===== src/rtl/reg_file_pkg.sv =====
// Shared encodings and reset constants for the decode-stage register file.
// Imported by reg_file and reg_bypass_mux.
package reg_file_pkg;

    localparam int DATA_W = 16;
    localparam int REG_AW = 3;
    localparam int NUM_GPR = 8;

    typedef enum logic [1:0] {
        SPEC_RD_GPR = 2'b00,
        SPEC_RD_SP  = 2'b01,
        SPEC_RD_IH  = 2'b10,
        SPEC_RD_RA  = 2'b11
    } spec_rd_e;

    typedef enum logic [1:0] {
        SPEC_WR_NONE = 2'b00,
        SPEC_WR_SP   = 2'b01,
        SPEC_WR_IH   = 2'b10,
        SPEC_WR_T    = 2'b11
    } spec_wr_e;

    // dbgSel codes above the GPR range; 12-15 read as zero
    localparam logic [3:0] DBG_SP = 4'd8;
    localparam logic [3:0] DBG_IH = 4'd9;
    localparam logic [3:0] DBG_T  = 4'd10;
    localparam logic [3:0] DBG_RA = 4'd11;

    localparam logic [DATA_W-1:0] SP_RESET_DEFAULT = 16'hBF00;
    localparam logic [DATA_W-1:0] IH_RESET_DEFAULT = 16'h0000;

endpackage


===== src/rtl/reg_bypass_mux.sv =====
// Selects the write-back value over stored state when this cycle's write
// targets the register being read.
module reg_bypass_mux
    import reg_file_pkg::*;
(
    input  logic [DATA_W-1:0] stored_val,
    input  logic              match,
    input  logic [DATA_W-1:0] wb_data,
    output logic [DATA_W-1:0] out_val
);

    assign out_val = match ? wb_data : stored_val;

endmodule


===== src/rtl/reg_file.sv =====
// Decode-stage register file: R0-R7 plus SP, IH, T, RA, with same-cycle
// write-to-read bypass on both operand ports and the T flag.
module reg_file
    import reg_file_pkg::*;
#(
    parameter logic [15:0] SP_RESET = SP_RESET_DEFAULT,
    parameter logic [15:0] IH_RESET = IH_RESET_DEFAULT
) (
    input  logic        CLK,
    input  logic        RST,
    input  logic [2:0]  rxAddr,
    input  logic [2:0]  ryAddr,
    input  logic [1:0]  readSpecReg,
    input  logic        wbRegWrite,
    input  logic [2:0]  wbRegAddr,
    input  logic [1:0]  wbSpecWrite,
    input  logic        wbRaWrite,
    input  logic [15:0] wbData,
    output logic [15:0] outData1,
    output logic [15:0] outData2,
    output logic        outT,
    input  logic [3:0]  dbgSel,
    output logic [15:0] dbgData
);

    logic [DATA_W-1:0] gpr_q [NUM_GPR];
    logic [DATA_W-1:0] gpr_d [NUM_GPR];
    logic [DATA_W-1:0] sp_q, sp_d;
    logic [DATA_W-1:0] ih_q, ih_d;
    logic [DATA_W-1:0] t_q, t_d;
    logic [DATA_W-1:0] ra_q, ra_d;

    logic [DATA_W-1:0] rd1_stored;
    logic              rd1_match;
    logic              rd2_match;
    logic              t_match;
    logic [DATA_W-1:0] t_rd;

    // Every enabled target takes wbData on the same edge; targets are disjoint
    always_comb begin
        gpr_d = gpr_q;
        sp_d  = sp_q;
        ih_d  = ih_q;
        t_d   = t_q;
        ra_d  = ra_q;
        if (wbRegWrite) begin
            gpr_d[wbRegAddr] = wbData;
        end
        case (spec_wr_e'(wbSpecWrite))
            SPEC_WR_SP: sp_d = wbData;
            SPEC_WR_IH: ih_d = wbData;
            SPEC_WR_T:  t_d  = wbData;
            default:    ;
        endcase
        if (wbRaWrite) begin
            ra_d = wbData;
        end
    end

    always_ff @(posedge CLK) begin
        if (RST) begin
            for (int i = 0; i < NUM_GPR; i++) begin
                gpr_q[i] <= '0;
            end
            sp_q <= SP_RESET;
            ih_q <= IH_RESET;
            t_q  <= '0;
            ra_q <= '0;
        end else begin
            gpr_q <= gpr_d;
            sp_q  <= sp_d;
            ih_q  <= ih_d;
            t_q   <= t_d;
            ra_q  <= ra_d;
        end
    end

    // A GPR write may only bypass port 1 when port 1 is reading a GPR
    always_comb begin
        rd1_stored = '0;
        rd1_match  = 1'b0;
        case (spec_rd_e'(readSpecReg))
            SPEC_RD_GPR: begin
                rd1_stored = gpr_q[rxAddr];
                rd1_match  = wbRegWrite && (wbRegAddr == rxAddr);
            end
            SPEC_RD_SP: begin
                rd1_stored = sp_q;
                rd1_match  = (wbSpecWrite == SPEC_WR_SP);
            end
            SPEC_RD_IH: begin
                rd1_stored = ih_q;
                rd1_match  = (wbSpecWrite == SPEC_WR_IH);
            end
            SPEC_RD_RA: begin
                rd1_stored = ra_q;
                rd1_match  = wbRaWrite;
            end
            default: ;
        endcase
        rd1_match = rd1_match && !RST;
    end

    assign rd2_match = !RST && wbRegWrite && (wbRegAddr == ryAddr);
    assign t_match   = !RST && (wbSpecWrite == SPEC_WR_T);

    reg_bypass_mux u_port1_mux (
        .stored_val (rd1_stored),
        .match      (rd1_match),
        .wb_data    (wbData),
        .out_val    (outData1)
    );

    reg_bypass_mux u_port2_mux (
        .stored_val (gpr_q[ryAddr]),
        .match      (rd2_match),
        .wb_data    (wbData),
        .out_val    (outData2)
    );

    reg_bypass_mux u_t_mux (
        .stored_val (t_q),
        .match      (t_match),
        .wb_data    (wbData),
        .out_val    (t_rd)
    );

    assign outT = |t_rd;

    // Debug view shows committed state only, never the bypassed value
    always_comb begin
        dbgData = '0;
        if (!dbgSel[3]) begin
            dbgData = gpr_q[dbgSel[2:0]];
        end else begin
            case (dbgSel)
                DBG_SP:  dbgData = sp_q;
                DBG_IH:  dbgData = ih_q;
                DBG_T:   dbgData = t_q;
                DBG_RA:  dbgData = ra_q;
                default: dbgData = '0;
            endcase
        end
    end

endmodule


===== config.mk =====
export PLATFORM = asap7
export DESIGN_NAME = reg_file
export DESIGN_NICKNAME = d
export VERILOG_FILES = /design/src/rtl/reg_file_pkg.sv /design/src/rtl/reg_bypass_mux.sv /design/src/rtl/reg_file.sv
export SDC_FILE = /design/constraint.sdc
export NUM_CORES = 1
export LEC_CHECK = 0
export ABC_AREA = 1
export BUFFER_PORTS_ARGS = -buffer_cell BUFx2_ASAP7_75t_R
export CAP_MARGIN = 20
export CORE_MARGIN = 2
export CORE_UTILIZATION = 60
export CORNER = BC
export DETAILED_ROUTE_END_ITERATION = 7
export PLACE_DENSITY_LB_ADDON = 0.12
export SYNTH_ARGS = -nofsm -noshare
export SYNTH_HDL_FRONTEND = slang
export SYNTH_SLANG_ARGS = --single-unit

===== constraint.sdc =====
# times in ps, capacitances in fF
create_clock -name CLK -period 180 [get_ports CLK]
set_input_delay 9 -clock CLK [delete_from_list [all_inputs] [get_ports CLK]]
set_output_delay 9 -clock CLK [all_outputs]
set_load 1 [all_outputs]

==> run summary <==
Area grow syn2layout = 18.16%
Comb pwr share = 0.267
Yosys reg bits = 192
Cell Area, Synth = 199.6 um2
Number of library cell types mapped by synthesis = 31
H-tree levels = 4
Sink Count = 192
Final hold vios = 0
Longest Clk Path Bufs = 2
Max Clk Rate = 4.712 GHz
Final WL = 6.056 mm
Largest net degree at the start of global routing = 63
Clk Latency, worst-skew pair = 68 ps
TritonRoute pass-1 iters = 4
CTS tree = done
Post-DP HPWL = 4.072 mm
Die area = 494.5 um2
Fin worst setup slack = -32.24 ps
Placed cells = 1,834
Unrepaired setup endpoints after global routing = yes
Setup CP Type = flop to output port
CTS Buf Count = 17
Static Leak = 161.6 nW
Status = finished, violations left
Routed len/inst = 2.882 um
Sw Share = 0.3356
Placement Rows = 66
Max Cap Viol = 0
Root Buffer = BUFx4
Pre-CTS WS = 13.90 ps
Min Tclk post-route = 212.2 ps
Register area share after synthesis = 0.2805
Pwr Density = 18,850 mW/mm2
Failing checks = setup timing
Psw = 0.001492 W
Mapped Cells = 1,682
Initial Util = 0.6173
Most frequent cells in the layout = NAND2x1, BUFx3, DFFHQNx1, INVx1, OAI21x1
Ratio of cells with drive above 1 in the final layout = 0.3840
RD Place Congestion = 0.6436
Worst-Margin Slew = 109.9 ps
Placeable Area = 323.3 um2
Yosys top cell area share = 0.2805
Hold slack = 3.874 ps
Setup violators final = 49
I/O Buffers = 85
Routed via count = 17,550
Arr. time, crit path = 203 ps
First-pass GRT wire length = 8.958 mm
Internal power = 0.002954 W
Slew margin rel. = 0.6567
Peak supply drop = 0.009130 V
Seq pwr share = 0.398
GRT Total Usage = 0.1433
Largest area contributor in the netlist = DFFHQNx1
Worst-path clk slew = 18 ps
CP Max Fanout = 3
Post-route ant nets = 0
Fin cells = 2,101
Yosys warnings = 1
Syn_nets = 1,719
I/O Pins = 86
Synth area leaders = DFFHQNx1, NAND2x1, OAI21x1
Gr ovfl total = 0
Hold/Removal Path Class = input port to flop
Starting DRT DRC Count = 339
# DRC = 0
Commonest non-fill, non-tap cell in the layout = NAND2x1
Fin crit share = 1.179
Horiz. Die Dim = 22.24 um
Die height = 22.24 um
Part of the power in the clock network = 0.335
Vias in the first global route = 15,300
Ant diodes = 0
Total power = 0.004446 W
Critical Path End Type = output port
Via/cell ratio = 8.351
Fillers = 1,707
CP Launch Type = flop
Sum Neg Setup Slack = -1244 ps
Clock Skew = 0 ps
Nets@finish = 1,993
Pins Over Slew Limit = 0
CP required = 171 ps
Mean Syn Cell Area = 0.1187 um2
[power groups by stage]
stage	logic [W]	clock network (W)	registers, W
floorplan	0.000817	0	0.00182
global placement	0.00102	0	0.00183
detailed placement	0.00103	0	0.00183
CTS	0.00116	0.00148	0.00177
global route	0.00123	0.00153	0.00177
finish	0.00119	0.00149	0.00177
[cell usage after synthesis]
library cell	count
NOR3x1	1
BUFx12f	2
XOR2x2	1
NAND3x1	20
XNOR2x1	2
BUFx4f	4
BUFx6f	4
OA21x2	96
AND3x1	16
NAND2x1	281
INVx2	4
BUFx3	13
INVx4	2
AOI211x1	2
INVx3	2
AO22x1	16
AOI21x1	154
AO21x1	54
DFFHQNx1	192
AND2x4	1
NAND2x2	4
AND4x1	5
OAI22x1	33
NOR2x1	34
AND2x2	23
OR4x1	2
AOI22x1	67
BUFx2	127
OAI21x1	168
OA211x2	141
INVx1	211
[through the flow]
stage | area, um2 | utilization
final | 235.8 | 0.7294
after global routing | 235.8 | 0.7294
after CTS | 233.6 | 0.7225
after detailed placement | 207.6 | 0.6420
after global placement | 207.6 | 0.6420
after floorplan | 199.6 | -
[flip-flops by register name, summed over array words and instances, names as in the netlist]
| name | cells |
|---|---|
| t_q | 16 |
| ra_q | 16 |
| ih_q | 16 |
| gpr_q | 128 |
| sp_q | 16 |
[logic make-up after synthesis]
group                  count (synthesis)  synth area share
AO/OA/AOI/OAI                        731            0.4287
flip-flops                           192            0.2805
XOR/XNOR                               3          0.002557
buffers and inverters                369            0.1090
AND/OR/NAND/NOR                      387            0.1793
[critical path, stage by stage (launching register included)]
cell	delay, ps
DFFHQNx1	44
INVx2	10
OA21x2	19
OAI21x1	7
AOI21x1	12
OAI21x1	16
NAND2x1	12
BUFx3	15
[routing by layer]
metal	GRT usage	wire length (um)	share of wire	vias up
M1	-	-	-	6273
M2	0.3191	1897	0.31	9435
M3	0.2924	3005	0.50	1636
M4	0.03979	877	0.14	190
M5	0.04082	256	0.042	8
M6	0	6	0.00099	4
M7	0.002587	12	0.0020	-
[area by class of cell]
type | instances | area, um2 | area share
multi-input cells | 1121 | 122.1 | 0.5176
flip-flops and latches | 192 | 56.05 | 0.2377
repair buffers | 405 | 36.65 | 0.1554
inverters | 219 | 10.32 | 0.04377
clock buffers | 19 | 4.243 | 0.01799
well taps | 132 | 3.849 | 0.01632
clock inverters | 13 | 2.639 | 0.01119
[final timing paths]
| path | slack [ps] | depth (start not counted) | start | endpoint |
|---|---|---|---|---|
| setup / recovery | -32 | 7 | gpr_q[48] | outData2[0] |
| hold / removal | 4 | 3 | wbRaWrite | ra_q[4] |
| setup reg to reg | 55 | 5 | gpr_q[96] | gpr_q[96] |
| hold reg to reg | 42 | 1 | sp_q[10] | sp_q[10] |
[what timing repair did]
action / CTS / global route
endpoints found under the setup margin: 49 / 49
hold buffers: 60 / 0
resized for setup: 83 / 9
setup buffers: 153 / 22
gates cloned: 0 / 0
pin swaps: 74 / 48
hold endpoints to repair: 190 / 0
No activity file was read; power rests on OpenSTA's default activity.
